<file path="src/rtl/lsu_pkg.sv">
// Shared definitions for the MEM-stage load/store unit.
//   SZ_*       : mem_size encodings (byte/half/word/dword)
//   lsu_state_e: bus-access FSM states
//   lane_bits  : number of byte-offset bits for a given data-bus width
package lsu_pkg;

    localparam logic [1:0] SZ_BYTE  = 2'b00;
    localparam logic [1:0] SZ_HALF  = 2'b01;
    localparam logic [1:0] SZ_WORD  = 2'b10;
    localparam logic [1:0] SZ_DWORD = 2'b11;

    typedef enum logic [1:0] {
        IDLE = 2'd0,
        REQ  = 2'd1,
        DONE = 2'd2
    } lsu_state_e;

    // Only 32- and 64-bit buses are supported.
    function automatic int unsigned lane_bits(input int unsigned data_w);
        return (data_w == 64) ? 3 : 2;
    endfunction

endpackage

</file>
<file path="src/rtl/lsu_lane_align.sv">
// Combinational byte-lane steering for the load/store unit.
//   Store side: st_size/st_off/st_wdata -> replicated st_data, st_be lane enables,
//               st_misaligned (also flags dword on a 32-bit bus).
//   Load side : ld_size/ld_off/ld_signed/ld_rdata -> lane-extracted, zero- or
//               sign-extended ld_data.
module lsu_lane_align
    import lsu_pkg::*;
#(
    parameter int unsigned DATA_W = 32
) (
    input  logic [1:0]                             st_size,
    input  logic [lsu_pkg::lane_bits(DATA_W)-1:0]  st_off,
    input  logic [DATA_W-1:0]                      st_wdata,
    output logic [DATA_W-1:0]                      st_data,
    output logic [DATA_W/8-1:0]                    st_be,
    output logic                                   st_misaligned,
    input  logic [1:0]                             ld_size,
    input  logic [lsu_pkg::lane_bits(DATA_W)-1:0]  ld_off,
    input  logic                                   ld_signed,
    input  logic [DATA_W-1:0]                      ld_rdata,
    output logic [DATA_W-1:0]                      ld_data
);

    localparam int unsigned NB = DATA_W / 8;

    logic [DATA_W-1:0] ld_shift;
    logic [DATA_W-1:0] ld_mask;
    logic [6:0]        ld_w;
    logic              ld_s;

    always_comb begin
        st_data       = '0;
        st_be         = '0;
        st_misaligned = 1'b0;
        case (st_size)
            SZ_BYTE: begin
                st_data = {NB{st_wdata[7:0]}};
                st_be   = NB'(1) << st_off;
            end
            SZ_HALF: begin
                st_data       = {(NB / 2){st_wdata[15:0]}};
                st_be         = NB'(3) << st_off;
                st_misaligned = st_off[0];
            end
            SZ_WORD: begin
                st_data       = {(NB / 4){st_wdata[31:0]}};
                st_be         = NB'(15) << st_off;
                st_misaligned = |st_off[1:0];
            end
            default: begin
                if (DATA_W == 64) begin
                    st_data       = st_wdata;
                    st_be         = '1;
                    st_misaligned = |st_off;
                end else begin
                    st_misaligned = 1'b1;
                end
            end
        endcase
    end

    // Extension is done with a width mask so a full-width access needs no special
    // case: shifting the mask by DATA_W leaves every bit from the data itself.
    always_comb begin
        ld_shift = ld_rdata >> {ld_off, 3'b000};
        ld_w     = 7'(DATA_W);
        ld_s     = 1'b0;
        case (ld_size)
            SZ_BYTE: begin
                ld_w = 7'd8;
                ld_s = ld_shift[7];
            end
            SZ_HALF: begin
                ld_w = 7'd16;
                ld_s = ld_shift[15];
            end
            SZ_WORD: begin
                ld_w = 7'd32;
                ld_s = ld_shift[31];
            end
            default: ;
        endcase
        ld_mask = ~({DATA_W{1'b1}} << ld_w);
        ld_data = (ld_shift & ld_mask) | ({DATA_W{ld_signed & ld_s}} & ~ld_mask);
    end

endmodule

</file>
<file path="src/rtl/mem_stage_lsu.sv">
// MEM-stage load/store unit: handshaked bus access with lane steering, load
// extension, misalignment and timeout detection, and a pipeline stall.
//   Pipeline side: cpu_en, mem_valid, mem_ifWriteMem, mem_size, mem_signed,
//                  mem_addr, mem_wdata in; wb_loadData, load_valid, lsu_stall,
//                  misaligned, timeout_err out.
//   Bus side     : Address_out, Data_out, byte_en, CPU_MIO, bus_we out;
//                  MIO_ready, Data_in in.
module mem_stage_lsu
    import lsu_pkg::*;
#(
    parameter int unsigned DATA_W  = 32,
    parameter int unsigned ADDR_W  = 32,
    parameter int unsigned TIMEOUT = 16
) (
    input  logic                clk,
    input  logic                rst,
    input  logic                cpu_en,
    input  logic                mem_valid,
    input  logic                mem_ifWriteMem,
    input  logic [1:0]          mem_size,
    input  logic                mem_signed,
    input  logic [ADDR_W-1:0]   mem_addr,
    input  logic [DATA_W-1:0]   mem_wdata,
    output logic [ADDR_W-1:0]   Address_out,
    output logic [DATA_W-1:0]   Data_out,
    output logic [DATA_W/8-1:0] byte_en,
    output logic                CPU_MIO,
    output logic                bus_we,
    input  logic                MIO_ready,
    input  logic [DATA_W-1:0]   Data_in,
    output logic [DATA_W-1:0]   wb_loadData,
    output logic                load_valid,
    output logic                lsu_stall,
    output logic                misaligned,
    output logic                timeout_err
);

    localparam int unsigned NB   = DATA_W / 8;
    localparam int unsigned LB   = lane_bits(DATA_W);
    localparam int unsigned CntW = (TIMEOUT > 2) ? $clog2(TIMEOUT) : 1;

    lsu_state_e        state_q, state_d;
    logic [CntW-1:0]   cnt_q, cnt_d;
    logic [ADDR_W-1:0] addr_q, addr_d;
    logic [DATA_W-1:0] data_q, data_d;
    logic [NB-1:0]     be_q, be_d;
    logic              we_q, we_d;
    logic [1:0]        size_q, size_d;
    logic [LB-1:0]     off_q, off_d;
    logic              sgn_q, sgn_d;
    logic [DATA_W-1:0] wb_q, wb_d;
    logic              lv_q, lv_d;
    logic              mis_q, mis_d;
    logic              to_q, to_d;

    logic [DATA_W-1:0] st_data;
    logic [NB-1:0]     st_be;
    logic              st_misaligned;
    logic [DATA_W-1:0] ld_data;

    lsu_lane_align #(
        .DATA_W(DATA_W)
    ) u_align (
        .st_size      (mem_size),
        .st_off       (mem_addr[LB-1:0]),
        .st_wdata     (mem_wdata),
        .st_data      (st_data),
        .st_be        (st_be),
        .st_misaligned(st_misaligned),
        .ld_size      (size_q),
        .ld_off       (off_q),
        .ld_signed    (sgn_q),
        .ld_rdata     (Data_in),
        .ld_data      (ld_data)
    );

    always_comb begin
        state_d = state_q;
        cnt_d   = cnt_q;
        addr_d  = addr_q;
        data_d  = data_q;
        be_d    = be_q;
        we_d    = we_q;
        size_d  = size_q;
        off_d   = off_q;
        sgn_d   = sgn_q;
        wb_d    = wb_q;
        lv_d    = lv_q;
        mis_d   = mis_q;
        to_d    = to_q;
        // cpu_en low freezes everything, including pending pulses.
        if (cpu_en) begin
            lv_d  = 1'b0;
            mis_d = 1'b0;
            to_d  = 1'b0;
            case (state_q)
                IDLE: begin
                    if (mem_valid) begin
                        if (st_misaligned) begin
                            mis_d   = 1'b1;
                            state_d = DONE;
                        end else begin
                            addr_d  = {mem_addr[ADDR_W-1:LB], {LB{1'b0}}};
                            data_d  = st_data;
                            be_d    = st_be;
                            we_d    = mem_ifWriteMem;
                            size_d  = mem_size;
                            off_d   = mem_addr[LB-1:0];
                            sgn_d   = mem_signed;
                            cnt_d   = '0;
                            state_d = REQ;
                        end
                    end
                end
                REQ: begin
                    cnt_d = cnt_q + 1'b1;
                    if (MIO_ready) begin
                        if (!we_q) begin
                            wb_d = ld_data;
                            lv_d = 1'b1;
                        end
                        state_d = DONE;
                    end else if (TIMEOUT != 0 && cnt_q == CntW'(TIMEOUT - 1)) begin
                        wb_d    = '0;
                        to_d    = 1'b1;
                        state_d = DONE;
                    end
                end
                DONE: begin
                    // One non-stalling cycle lets the instruction leave MEM before
                    // IDLE looks at mem_valid again.
                    state_d = IDLE;
                    cnt_d   = '0;
                end
                default: state_d = IDLE;
            endcase
        end
    end

    always_ff @(posedge clk or posedge rst) begin
        if (rst) begin
            state_q <= IDLE;
            cnt_q   <= '0;
            addr_q  <= '0;
            data_q  <= '0;
            be_q    <= '0;
            we_q    <= 1'b0;
            size_q  <= SZ_BYTE;
            off_q   <= '0;
            sgn_q   <= 1'b0;
            wb_q    <= '0;
            lv_q    <= 1'b0;
            mis_q   <= 1'b0;
            to_q    <= 1'b0;
        end else begin
            state_q <= state_d;
            cnt_q   <= cnt_d;
            addr_q  <= addr_d;
            data_q  <= data_d;
            be_q    <= be_d;
            we_q    <= we_d;
            size_q  <= size_d;
            off_q   <= off_d;
            sgn_q   <= sgn_d;
            wb_q    <= wb_d;
            lv_q    <= lv_d;
            mis_q   <= mis_d;
            to_q    <= to_d;
        end
    end

    assign Address_out = addr_q;
    assign Data_out    = data_q;
    assign byte_en     = be_q;
    assign CPU_MIO     = (state_q == REQ);
    assign bus_we      = we_q & (state_q == REQ);
    assign wb_loadData = wb_q;
    assign load_valid  = lv_q;
    assign misaligned  = mis_q;
    assign timeout_err = to_q;
    assign lsu_stall   = (state_q == REQ) || (state_q == IDLE && mem_valid && !st_misaligned);

endmodule

</file>
<file path="config.mk">
export PLATFORM = asap7
export DESIGN_NAME = mem_stage_lsu
export DESIGN_NICKNAME = d
export VERILOG_FILES = /design/src/rtl/lsu_pkg.sv /design/src/rtl/lsu_lane_align.sv /design/src/rtl/mem_stage_lsu.sv
export SDC_FILE = /design/constraint.sdc
export NUM_CORES = 1
export LEC_CHECK = 0
export BUFFER_PORTS_ARGS = -buffer_cell BUFx2_ASAP7_75t_R
export CORE_MARGIN = 1
export CORE_UTILIZATION = 53
export CORNER = WC
export CTS_CLUSTER_DIAMETER = 15
export CTS_CLUSTER_SIZE = 25
export DETAILED_ROUTE_END_ITERATION = 6
export GPL_ROUTABILITY_DRIVEN = 0
export PLACE_DENSITY_LB_ADDON = 0.25
export SLEW_MARGIN = 20
export SYNTH_ARGS = -nofsm -noshare
export SYNTH_HDL_FRONTEND = slang
export SYNTH_SLANG_ARGS = --single-unit
</file>
<file path="constraint.sdc">
# times in ps, capacitances in fF
create_clock -name clk -period 710 [get_ports clk]
set_input_delay 35.5 -clock clk [delete_from_list [all_inputs] [get_ports clk]]
set_output_delay 35.5 -clock clk [all_outputs]
set_load 1 [all_outputs]
</file>
=== After elaboration in Yosys (flattened, before gate mapping) ===
Index checks and enable logic that the tools add are counted.
Widths: inputs -> output; s select.

* Flip-flop bits (word level): 113
* Memory bits (read-only): 0
* Output and inout bits: 106
* Input port bits: 105
* Latch bits: 0
* Bits in writable memories: 0
* Word-level logic and storage cells: 77
* Memories kept: 0

* Eq/ne operators: 11
* Order comparisons: 0
* Divide/modulo/power cells: 0
* $mul: 0
* Multiplexer cells: 25
* Add/subtract/negate cells: 1
* Reductions and logical operators: 14
* Bitwise logic cells: 8
* Shifts and indexed selects: 5

{| class="wikitable"
|+ Operators by type and width
! operator !! number
|-
| $mux 32 || 3
|-
| $pmux 32 s3 || 1
|-
| $and 32x32->32 || 2
|-
| $not 32->32 || 2
|-
| $or 32x32->32 || 1
|-
| $shl 32x6->32 const A || 1
|-
| $shr 32x5->32 || 1
|-
| $pmux 4 s3 || 2
|-
| $pmux 6 s2 || 1
|-
| $reduce_and 4->1 || 3
|-
| $mux 1 || 9
|-
| $mux 2 || 4
|-
| $mux 4 || 2
|-
| $eq 2x1->1 const B || 3
|-
| $eq 2x2->1 const B || 3
|-
| $logic_not 2->1 || 3
|-
| $ne 2x2->1 const B || 3
|-
| $pmux 1 s3 || 2
|-
| $add 4x1->4 const B || 1
|-
| $eq 4x4->1 const B || 1
|-
| $pmux 2 s2 || 1
|-
| $shl 1x2->4 const A || 1
|-
| $shl 2x2->4 const A || 1
|-
| $shl 4x2->4 const A || 1
|-
| other kinds (10) || 12
|}

=== Depth between registers and ports, before layout ===
Gate-level depths: netlist of the first run.

* Word-level depth: 9
* Depth in mapped cells: 8
* Mapped depth without buffers: 6

=== Cells and area by module ===
From an unflattened synthesis of the first run, not the netlist that was laid out.

* Cell total of the unflattened synthesis: 720
* Area, all modules: 94.231 um^2

{| class="wikitable"
|+ By module, submodules not included
! module !! area each (um^2) !! cells an instance !! sequential area each (um^2) !! instances
|-
| mem_stage_lsu || 74.373 || 508 || 42.836 || 1
|-
| lsu_lane_align || 19.858 || 212 || 0.000 || 1
|}

=== Worst setup path after synthesis of the first run ===
OpenSTA, ideal clock, no wires.

* Path type: reg-to-reg
* Start point: reg state_q[1]
* End point: reg wb_q[16] (netlist: wb_loadData[16])
* Required time: 674.6 ps
* Period minus slack after synthesis: 437.1 ps
* Path buffers: 1
* Library setup time: 35.4 ps
* Data arrival time: 401.8 ps
* Slack: 272.9 ps
* Cell stages (with the launch flop): 7
* Path through: DFFASRHQNx1 INVx1 OR4x1 OR3x1 AOI211x1 BUFx6f AO221x2

* Cells in the longest elaborated chain, start to end: 2

{| class="wikitable"
|+ RTL lines
! element !! RTL line !! text
|-
| from (decl) || mem_stage_lsu.sv:42 || <nowiki>lsu_state_e state_q, state_d;</nowiki>
|-
| from (signal assigned) || mem_stage_lsu.sv:156 || <nowiki>state_q <= state_d;</nowiki>
|-
| $eq 2x1->1 || mem_stage_lsu.sv:96 || <nowiki>case (state_q)</nowiki>
|-
| $reduce_and 4->1 (no line) || n/a ||
|-
| to (signal assigned) || mem_stage_lsu.sv:165 || <nowiki>wb_q <= wb_d;</nowiki>
|-
| to (decl) || mem_stage_lsu.sv:51 || <nowiki>logic [DATA_W-1:0] wb_q, wb_d;</nowiki>
|}

No other way between the ends.
A chain may end at the register's enable or synchronous reset.

=== Worst setup path in the final report of the first run ===
* Start point: reg off_q[1]
* End point: reg wb_q[22] (netlist: wb_loadData[22])

* Cells in the longest elaborated chain, start to end: 7
* Elaborated cells between the ends (all ways): 8
* Those cells by class: 1 x shift; 3 x mux; 4 x bitwise

{| class="wikitable"
|+ RTL lines
! element !! RTL line !! text
|-
| from (decl) || mem_stage_lsu.sv:49 || <nowiki>logic [LB-1:0] off_q, off_d;</nowiki>
|-
| from (signal assigned) || mem_stage_lsu.sv:149 || <nowiki>off_q <= '0;</nowiki>
|-
| from (signal assigned) || mem_stage_lsu.sv:163 || <nowiki>off_q <= off_d;</nowiki>
|-
| $shr 32x5->32 * || lsu_lane_align.sv:65 || <nowiki>ld_shift = ld_rdata >> {ld_off, 3'b000};</nowiki>
|-
| $pmux 1 s3 || lsu_lane_align.sv:68 || <nowiki>case (ld_size)</nowiki>
|-
| $and 1x1->1 || lsu_lane_align.sv:84 || <nowiki>ld_data = (ld_shift & ld_mask) | ({DATA_W{ld_signed & ld_s}} & ~ld_mask);</nowiki>
|-
| $and 32x32->32 || lsu_lane_align.sv:84 ||
|-
| $or 32x32->32 * || lsu_lane_align.sv:84 ||
|-
| $mux 32 * || mem_stage_lsu.sv:118 || <nowiki>if (!we_q) begin</nowiki>
|-
| $mux 32 * || mem_stage_lsu.sv:117 || <nowiki>if (MIO_ready) begin</nowiki>
|}

Mark *: on every way between the ends. The rest lies on a longest branch, timed or not. The select of a mux whose other input is x is not followed.

==> results by group, run 1 <==
Hold path
  • Hold wc startpoint: mem_wdata[21]
  • Hold endpoint: Data_out[21]
  • WHS Path Cells: 4
  • Min-Delay Path Class: input port to flop

Worst setup path
  • CP max stage cell: AOI211x1
  • Max incr delay on CP: 123 ps
  • WS Path Type: flop to flop
  • WP data arrival: 627 ps
  • R2R depth: 5
  • Worst EP required: 797 ps
  • Crit-path cells: BUFx2, AND2x2, AOI221x1, AOI211x1, AO221x2
  • Critical path endpoint category: flop
  • Worst r2r src: off_q[1]
  • FF-to-FF setup slack: 171 ps
  • Crit start category: flop
  • FF-to-FF End: wb_loadData[22]
  • Crit Path Max Fanout: 23

Timing
  • Setup TNS Final: 0 ps
  • Final Critical Period: 539 ps
  • Endpoints failing setup: 0
  • Final hold vios: 0
  • Final period util: 0.760
  • Slew Limit Fails: 0
  • RSZ-0062 raised after global routing: false
  • Setup ws final: 171 ps
  • F_max: 1850 MHz
  • Hold Slack: 3.16 ps
  • Skew final: 6.91 ps
  • Worst-margin pin slew: 238 ps
  • Relative slew slack: 0.257

Clock network
  • Clock-pin transition on the worst setup and hold timing paths: 20 ps
  • Cts repair resizes: 0
  • Clock Tree Root: BUFx4
  • Buffer depth of the longest clock path: 2
  • Post-CTS Setup Inserts: 0
  • Inserted Clock Buffers: 17
  • # H-tree levels: 4
  • Clk Latency, worst-skew pair: 120 ps
  • Clock sinks: 113
  • CTS tree: built

Final layout
  • # diodes: 0
  • Ratio of cells with drive above 1 in the final layout: 0.510
  • Final core occ: 0.766
  • Post-Layout Cell Count: 1194
  • Commonest cells after routing, fill and taps aside: BUFx2, INVx1, DFFASRHQNx1, TIEHIx1, OA21x2
  • Area Growth Syn to Fin: 41.1%
  • Nets: 1192
  • Most common cell after layout, fill and taps aside: BUFx2
  • Post-route cell area: 125 um^2

Logic synthesis
  • Synthesized-area fraction occupied by adder cells: 0
  • Syn_area_per_cell: 0.140 um^2
  • Simple-Gate Fraction of Synth Area: 0.134
  • Largest family of logic cells by synthesized area: compound AO/OA/AOI/OAI gates
  • Mapped cell area: 88.5 um^2
  • Post-synthesis sequential area ratio: 0.484
  • Count of cell types in the netlist: 38
  • Synth warnings: 1
  • Mapped Cells: 632
  • Post-synthesis compound-gate area fraction: 0.269
  • Seq cells post-synth: 113
  • XOR/XNOR Fraction of Synth Area: 0.00181

Place
  • Port-buffer cells: 208
  • Placed insts: 1006
  • DP Area: 108 um^2
  • Pre-CTS setup slack: 185 ps
  • DP HPWL: 1520 um

Power
  • Switching Fraction: 0.311
  • Pwr dens: 5650 nW/um^2
  • Leak Pwr: 1280 nW
  • Logic pwr share: 0.392
  • Power Internal: 0.485 mW
  • Pwr Total: 0.705 mW
  • Seq pwr share: 0.359
  • Peak VDD IR: 2.05 mV
  • P_sw: 0.220 mW
  • Clock power frac: 0.250

Routing
  • Post-Route WL: 2310 um
  • Post-route ant nets: 0
  • DRT iter0 DRCs: 230
  • WL/cell: 1.94 um
  • # DRC: 0
  • Pre-Repair DR Iteration Count: 5
  • Vias per std cell: 6.58
  • Total vias in the final route: 7862

Run
  • Max-Cap Viols: 0

Global routing
  • GRT Util Overall: 0.126
  • Largest net degree at the start of global routing: 74
  • Total grt overflow: 0
  • First-pass GRT wire length: 3620 um
  • Vias in the first global route: 7411

Die
  • Die X: 14.9 um
  • Die Y: 14.9 um
  • Core ar.: 163 um^2
  • Initial core utilization: 0.543
  • Full die area: 223 um^2
  • Io pins: 211
  • Row cnt: 47

Status
  • Status: completed
==> worst max-delay path by stage <==
| stage | slack [ps] | depth (start not counted) | start | endpoint |
|---|---|---|---|---|
| 6_report | 171 | 5 | off_q[1] | wb_loadData[22] |
| 2_1_floorplan | 141 | 1 | rst | Address_out[10] |
| 4_1_cts | 181 | 5 | off_q[1] | wb_loadData[22] |
| 3_3_place_gp | 187 | 7 | mem_size[1] | Data_out[10] |
| 3_5_place_dp | 185 | 5 | off_q[1] | wb_loadData[22] |
| 5_1_grt | 155 | 5 | off_q[1] | wb_loadData[22] |
==> power by group through the flow <==
stage                     Sequential [mW]  Clock [mW]  Combinational [mW]
after floorplan                     0.250           0               0.184
after global placement              0.254           0               0.259
after detailed placement            0.255           0               0.261
after CTS                           0.252       0.176               0.274
after global routing                0.256       0.182               0.290
final                               0.253       0.176               0.276
==> cells by family after synthesis <==
kind of cell / after synthesis
flops: 113
xor+xnor: 1
buf+inv: 178
compound gates: 207
other cells: 2
simple gates: 131
==> cell type report <==
| cell class | count | area, um^2 |
|---|---|---|
| Tie cell | 115 | 5.03 |
| Multi-Input combinational cell | 339 | 35.8 |
| Inverter | 132 | 5.93 |
| Sequential cell | 113 | 42.8 |
| Clock inverter | 5 | 0.423 |
| Timing Repair Buffer | 369 | 27.1 |
| Fill cell | 783 | 38.2 |
| Tap cell | 94 | 2.74 |
| Clock buffer | 27 | 4.99 |
==> Yosys cell counts, drive strengths merged <==
master / n / area, um^2
DFFASRHQN: 113 / 42.8
AOI22: 1 / 0.146
OR4: 5 / 0.510
TIEHI: 1 / 0.0437
AO32: 7 / 0.816
AND5: 2 / 0.233
OAI21: 5 / 0.583
NAND2: 27 / 2.36
OR3: 6 / 0.525
NOR2: 3 / 0.262
OAI22: 2 / 0.292
OA211: 25 / 2.92
AO21: 37 / 3.24
AOI211: 3 / 0.525
XOR2: 1 / 0.160
TIELO: 1 / 0.0437
NAND3: 1 / 0.160
AOI21: 36 / 4.20
AO22: 8 / 1.05
BUF: 46 / 3.89
OA21: 51 / 5.21
OR2: 42 / 3.79
AOI221: 1 / 0.204
AND4: 4 / 0.423
INV: 132 / 5.89
AO221: 31 / 4.65
AND2: 28 / 2.45
AND3: 13 / 1.14
==> what timing repair did <==
item                                   4_1_cts  5_1_grt
endpoints found under the hold margin      151        2
setup endpoints to repair                    0        0
hold buffers                               152        2
==> sequential cells by signal, indices dropped and copies added (netlist names), 2 cells and up <==
name         count
off_q            2
wb_loadData     32
Address_out     30
size_q           2
cnt_q            4
byte_en          4
Data_out        32
state_q          2
==> worst max-delay path: cells and delay by family (launching register included) <==
| kind | cells | cell delay (ps) |
|---|---|---|
| buffers and inverters | 1 | 84 |
| AO/OA/AOI/OAI | 3 | 237 |
| flip-flops | 1 | 117 |
| AND/OR/NAND/NOR | 1 | 64 |
==> layer usage <==
| layer | track usage | part of all wire | up-vias | wire [um] |
|---|---|---|---|---|
| M7 | 0 | 0 | - | 0 |
| M6 | 0 | 0 | 0 | 0 |
| M5 | 0.0524 | 0.057 | 2 | 132 |
| M4 | 0.0437 | 0.13 | 141 | 291 |
| M3 | 0.261 | 0.51 | 658 | 1180 |
| M2 | 0.258 | 0.31 | 4171 | 714 |
| M1 | - | - | 2890 | - |
(Power assumes the default switching activity.)
==> run 2: changes to the inputs <==
--- a/config.mk
+++ b/config.mk
@@ -7,7 +7,7 @@
 export LEC_CHECK = 0
 export BUFFER_PORTS_ARGS = -buffer_cell BUFx2_ASAP7_75t_R
 export CORE_MARGIN = 1
-export CORE_UTILIZATION = 53
+export CORE_UTILIZATION = 48
 export CORNER = WC
 export CTS_CLUSTER_DIAMETER = 15
 export CTS_CLUSTER_SIZE = 25
==> constraint.sdc (replaced) <==
# times in ps, capacitances in fF
create_clock -name clk -period 480 [get_ports clk]
set_input_delay 24 -clock clk [delete_from_list [all_inputs] [get_ports clk]]
set_output_delay 24 -clock clk [all_outputs]
set_load 1 [all_outputs]
==> run 2 against run 1 <==
Worst setup slack got worse by 150 ps. Flip-flop and latch count is the same. Sequential share of layout area shrank 1.5 points. Final cell count rose by 7.0%. Maximum frequency rose by 17%. Clock-buffer cell count decreased by 2. Design area rose by 4.5%. Via count grew 3.6%. Clock power rose by 38%. Power is 48% higher. Critical path depth is 2 higher. Critical path type unchanged.
==> results by group, run 2 (same netlist as run 1, synthesis figures left out) <==
Routing
  • WL/cell: 1.85 um (was 1.94 um)
  • Total vias in the final route: 8144 (was 7862)
  • Post-route ant nets: 0 (unchanged)
  • Pre-Repair DR Iteration Count: 4 (was 5)
  • Post-Route WL: 2360 um (was 2310 um)
  • Vias per std cell: 6.37 (was 6.58)
  • DRT iter0 DRCs: 215 (was 230)
  • # DRC: 0 (unchanged)

Clock network
  • # H-tree levels: 4 (unchanged)
  • CTS tree: built (unchanged)
  • Buffer depth of the longest clock path: 2 (unchanged)
  • Clock-pin transition on the worst setup and hold timing paths: 21 ps (was 20 ps)
  • Inserted Clock Buffers: 17 (unchanged)
  • Clk Latency, worst-skew pair: 122 ps (was 120 ps)
  • Clock Tree Root: BUFx4 (unchanged)
  • Clock sinks: 113 (unchanged)

Worst setup path
  • Worst r2r src: state_q[1] (was off_q[1])
  • Max incr delay on CP: 113 ps (was 123 ps)
  • Worst EP required: 570 ps (was 797 ps)
  • WP data arrival: 552 ps (was 627 ps)
  • WS Path Type: flop to flop (unchanged)
  • Crit start category: flop (unchanged)
  • CP dominant cell by count: BUFx2
  • CP max stage cell: DFFASRHQNx1 (was AOI211x1)
  • Critical path endpoint category: flop (unchanged)
  • Crit Path Max Fanout: 33 (was 23)
  • R2R depth: 7 (was 5)
  • WP depth: 7 (was 5)
  • Critical path's top delay family: flip-flops (was compound AO/OA/AOI/OAI gates)
  • Crit path from: state_q[1] (was off_q[1])
  • CP bufs+invs: 3 (was 1)
  • Crit-path cells: AND3x1, AND3x2, BUFx6f, OA211x2, BUFx2, AOI21x1, BUFx2 (was BUFx2, AND2x2, AOI221x1, AOI211x1, AO221x2)

Timing
  • Worst-margin pin slew: 244 ps (was 238 ps)
  • Hold Slack: 5.94 ps (was 3.16 ps)
  • RSZ-0062 raised after global routing: false (unchanged)
  • F_max: 2160 MHz (was 1850 MHz)
  • Setup TNS Final: 0 ps (unchanged)
  • Final hold vios: 0 (unchanged)
  • Skew final: 6.98 ps (was 6.91 ps)
  • Final period util: 0.962 (was 0.760)
  • Slew Limit Fails: 0 (unchanged)
  • Final Critical Period: 462 ps (was 539 ps)
  • Endpoints failing setup: 0 (unchanged)
  • Relative slew slack: 0.236 (was 0.257)

Final layout
  • Area Growth Syn to Fin: 47.4% (was 41.1%)
  • Commonest cells after routing, fill and taps aside: BUFx2, INVx1, DFFASRHQNx1, TIEHIx1, OA21x2 (unchanged)
  • Nets: 1270 (was 1192)
  • Post-route cell area: 130 um^2 (was 125 um^2)
  • Ratio of cells with drive above 1 in the final layout: 0.543 (was 0.510)
  • Most common cell after layout, fill and taps aside: BUFx2 (unchanged)
  • Fillers: 903 (was 783)
  • Final core occ: 0.713 (was 0.766)
  • # diodes: 0 (unchanged)

Power
  • Pwr Total: 1.05 mW (was 0.705 mW)
  • Leak Pwr: 1360 nW (was 1280 nW)
  • Peak VDD IR: 2.67 mV (was 2.05 mV)
  • Pwr dens: 8020 nW/um^2 (was 5650 nW/um^2)

Run
  • Max-Cap Viols: 0 (unchanged)

Die
  • Die Y: 15.6 um (was 14.9 um)
  • Initial core utilization: 0.484 (was 0.543)
  • Core ar.: 183 um^2 (was 163 um^2)
  • Full die area: 243 um^2 (was 223 um^2)
  • Io pins: 211 (unchanged)
  • Row cnt: 50 (was 47)
  • Die X: 15.6 um (was 14.9 um)

Hold path
  • Hold wc startpoint: Data_in[23] (was mem_wdata[21])
  • Min-Delay Path Class: input port to flop (unchanged)
  • WHS Path Cells: 4 (unchanged)

Global routing
  • Total grt overflow: 0 (unchanged)
  • Vias in the first global route: 7800 (was 7411)
  • Largest net degree at the start of global routing: 71 (was 74)
  • First-pass GRT wire length: 3730 um (was 3620 um)
  • GRT Util Overall: 0.119 (was 0.126)

Place
  • Port-buffer cells: 208 (unchanged)
  • DP Area: 109 um^2 (was 108 um^2)
  • DP HPWL: 1580 um (was 1520 um)

Status
  • Status: completed (unchanged)
## run 2: metal layers
metal	vias to the layer above	global-route usage	routed length, um
M6	0	0	0
M4	145	0.0555	337
M2	4263	0.242	719
M7	-	0	0
M5	0	0.0429	124
M3	690	0.244	1180
M1	3046	-	-
## run 2: worst min-delay path, cell delays in order
cell and delay, ps:
BUFx2 24, BUFx2 34, AO22x1 31, AO221x1 35
## run 2: worst paths after layout
kind	to	slack (ps)
max reg2reg	Data_out[26]	18
max	Data_out[26]	18
max in group asynchronous	Data_out[9]	279
min reg2reg	Data_out[8]	84
min	wb_loadData[15]	6
min in group asynchronous	wb_loadData[3]	13
## run 2: cell type report
class | instances | area (um^2) | area share
Sequential cell | 113 | 42.8 | 0.328
Timing Repair Buffer | 447 | 32.9 | 0.252
Tie cell | 115 | 5.03 | 0.0385
Clock inverter | 7 | 0.569 | 0.00436
Tap cell | 100 | 2.92 | 0.0223
Clock buffer | 25 | 4.45 | 0.0341
Inverter | 132 | 5.95 | 0.0456
Multi-Input combinational cell | 339 | 35.9 | 0.275
## run 2: timing repair
item / 4_1_cts / 5_1_grt
setup buffers: 0 / 2
hold endpoints to repair: 174 / 15
hold buffers: 212 / 6
gates resized for setup: 0 / 1
setup endpoints to repair: 0 / 9
## run 2: metrics by stage
step / setup slack, ps / instances
2_1_floorplan: 42.9 / 745
3_3_place_gp: 31.6 / 1026
3_5_place_dp: 27.5 / 1026
4_1_cts: 3.68 / 1270
5_1_grt: 12.2 / 1278
6_report: 18.1 / 1278
## run 2: power by group
| part | internal, mW | total, mW | switching, mW | leakage [nW] |
|---|---|---|---|---|
| logic | 0.236 | 0.433 | 0.196 | 992 |
| clock network | 0.152 | 0.243 | 0.0909 | 98.2 |
| registers | 0.329 | 0.370 | 0.0405 | 266 |
| total | 0.717 | 1.05 | 0.328 | 1360 |
==> run 3: changes to the inputs <==
--- a/config.mk
+++ b/config.mk
@@ -7,8 +7,9 @@
 export LEC_CHECK = 0
 export BUFFER_PORTS_ARGS = -buffer_cell BUFx2_ASAP7_75t_R
 export CORE_MARGIN = 1
-export CORE_UTILIZATION = 48
+export CORE_UTILIZATION = 49
 export CORNER = WC
+export CTS_BUF_LIST = BUFx4_ASAP7_75t_R
 export CTS_CLUSTER_DIAMETER = 15
 export CTS_CLUSTER_SIZE = 25
 export DETAILED_ROUTE_END_ITERATION = 6
==> run 3 against run 2 <==
Register-to-register slack better by 14 ps. Wire length is 2.2% lower. Sequential power hardly changed. Combinational power is 4% lower. Maximum frequency is 3.1% higher. Largest power group unchanged. Worst hold slack worse by 0.80 ps. Critical endpoint is now wb_loadData[24]. Power is 11% lower. Clock-buffer cell count is 7 lower.
==> results by group, run 3 (same netlist as run 1, synthesis figures left out) <==
Clock network
  • Cts repair resizes: 0 (unchanged)
  • Inserted Clock Buffers: 17 (unchanged)
  • Clock Tree Root: BUFx4 (unchanged)
  • Clock-pin transition on the worst setup and hold timing paths: 31 ps (was 21 ps)
  • Post-CTS Hold Buffers: 154 (was 212)
  • # H-tree levels: 4 (unchanged)
  • CTS tree: built (unchanged)
  • Clk Latency, worst-skew pair: 107 ps (was 122 ps)
  • Post-CTS Setup Inserts: 0 (unchanged)
  • Buffer depth of the longest clock path: 2 (unchanged)
  • Clock sinks: 113 (unchanged)

Routing
  • Vias per std cell: 6.41 (was 6.37)
  • DRT iter0 DRCs: 256 (was 215)
  • Total vias in the final route: 7821 (was 8144)
  • Post-route ant nets: 0 (unchanged)
  • WL/cell: 1.89 um (was 1.85 um)
  • Post-Route WL: 2310 um (was 2360 um)
  • Pre-Repair DR Iteration Count: 4 (unchanged)
  • # DRC: 0 (unchanged)

Run
  • Max-Cap Viols: 0 (unchanged)

Die
  • Die X: 15.4 um (was 15.6 um)
  • Full die area: 238 um^2 (was 243 um^2)
  • Row cnt: 49 (was 50)
  • Die Y: 15.4 um (was 15.6 um)
  • Initial core utilization: 0.500 (was 0.484)
  • Core ar.: 177 um^2 (was 183 um^2)
  • Io pins: 211 (unchanged)

Timing
  • Hold Slack: 5.14 ps (was 5.94 ps)
  • RSZ-0062 raised after global routing: false (unchanged)
  • Skew final: 7.47 ps (was 6.98 ps)
  • Setup ws final: 32.0 ps (was 18.1 ps)
  • F_max: 2230 MHz (was 2160 MHz)
  • Setup TNS Final: 0 ps (unchanged)
  • Worst-margin pin slew: 231 ps (was 244 ps)
  • Final Critical Period: 448 ps (was 462 ps)
  • Endpoints failing setup: 0 (unchanged)
  • Slew Limit Fails: 0 (unchanged)
  • Relative slew slack: 0.278 (was 0.236)
  • Final hold vios: 0 (unchanged)
  • Final period util: 0.933 (was 0.962)

Worst setup path
  • CP bufs+invs: 1 (was 3)
  • WP depth: 6 (was 7)
  • Worst r2r src: we_q (was state_q[1])
  • FF-to-FF setup slack: 32 ps (was 18 ps)
  • Crit path from: we_q (was state_q[1])
  • R2R depth: 6 (was 7)
  • Crit Path Max Fanout: 15 (was 33)
  • WP data arrival: 524 ps (was 552 ps)
  • Crit start category: flop (unchanged)
  • FF-to-FF End: wb_loadData[24] (was Data_out[26])
  • Crit-path cells: NAND2x1, OR4x1, OR3x1, AOI211x1, BUFx2, AO221x2 (was AND3x1, AND3x2, BUFx6f, OA211x2, BUFx2, AOI21x1, BUFx2)
  • Critical Path Sink: wb_loadData[24] (was Data_out[26])
  • Critical path endpoint category: flop (unchanged)
  • Critical path's top delay family: simple AND/OR/NAND/NOR gates (was flip-flops)
  • CP max stage cell: DFFASRHQNx1 (unchanged)
  • Worst EP required: 556 ps (was 570 ps)
  • Max incr delay on CP: 107 ps (was 113 ps)
  • WS Path Type: flop to flop (unchanged)

Power
  • Pwr dens: 7470 nW/um^2 (was 8020 nW/um^2)
  • Peak VDD IR: 2.95 mV (was 2.67 mV)
  • Pwr Total: 0.927 mW (was 1.05 mW)
  • Leak Pwr: 1240 nW (was 1360 nW)

Final layout
  • Area Growth Syn to Fin: 40.2% (was 47.4%)
  • Nets: 1215 (was 1270)
  • Most common cell after layout, fill and taps aside: BUFx2 (unchanged)
  • Ratio of cells with drive above 1 in the final layout: 0.520 (was 0.543)
  • # diodes: 0 (unchanged)
  • Final core occ: 0.701 (was 0.713)
  • Commonest cells after routing, fill and taps aside: BUFx2, INVx1, DFFASRHQNx1, TIEHIx1, OA21x2 (unchanged)

Global routing
  • Largest net degree at the start of global routing: 72 (was 71)
  • Total grt overflow: 0 (unchanged)
  • GRT Util Overall: 0.118 (was 0.119)
  • Vias in the first global route: 7578 (was 7800)
  • First-pass GRT wire length: 3640 um (was 3730 um)

Place
  • Pre-CTS setup slack: 39.6 ps (was 27.5 ps)
  • Port-buffer cells: 208 (unchanged)
  • DP HPWL: 1620 um (was 1580 um)

Hold path
  • Min-Delay Path Class: input port to flop (unchanged)

Status
  • Status: completed (unchanged)
run 3: how the worst min path moves through the flow:
stage	start	to	slack (ps)	depth (start not counted)
3_3_place_gp	mem_ifWriteMem	we_q	65	2
4_1_cts	mem_valid	state_q[1]	0.2	5
5_1_grt	Data_in[3]	wb_loadData[3]	0.1	5
3_5_place_dp	mem_ifWriteMem	we_q	66	2
2_1_floorplan	mem_ifWriteMem	we_q	39	1
6_report	mem_valid	state_q[1]	5	5
run 3: area by class of cell:
cell class,count,area (um^2)
fillers,958,53.0
flip-flops and latches,113,42.8
multi-input cells,339,35.8
repair buffers,392,28.9
inverters,132,5.95
tie cells,115,5.03
well taps,98,2.86
clock buffers,18,1.84
clock inverters,14,0.919
run 3: tightest hold or removal path, cell delays in order:
cell and delay, ps:
BUFx2 27, INVx1 12, OR3x1 22, AOI211x1 22, AO21x1 29
run 3: per-stage QoR:
step	area, um^2	instances
6_report	124	1221
3_3_place_gp	110	1027
2_1_floorplan	93.5	745
3_5_place_dp	110	1027
5_1_grt	124	1221
4_1_cts	124	1213
run 3: report_power, final:
part	switching, mW	internal (mW)
clock	0.0842	0.0597
sequential	0.0400	0.328
combinational	0.191	0.223
total	0.316	0.611
run 3: routing by layer:
layer  vias to the layer above  wire length (um)  track usage
M2                        4149               711        0.238
M6                           0                 0            0
M1                        2936                 -            -
M7                           -                 0            0
M3                         597              1170        0.245
M4                         139               282       0.0442
M5                           0               145       0.0520
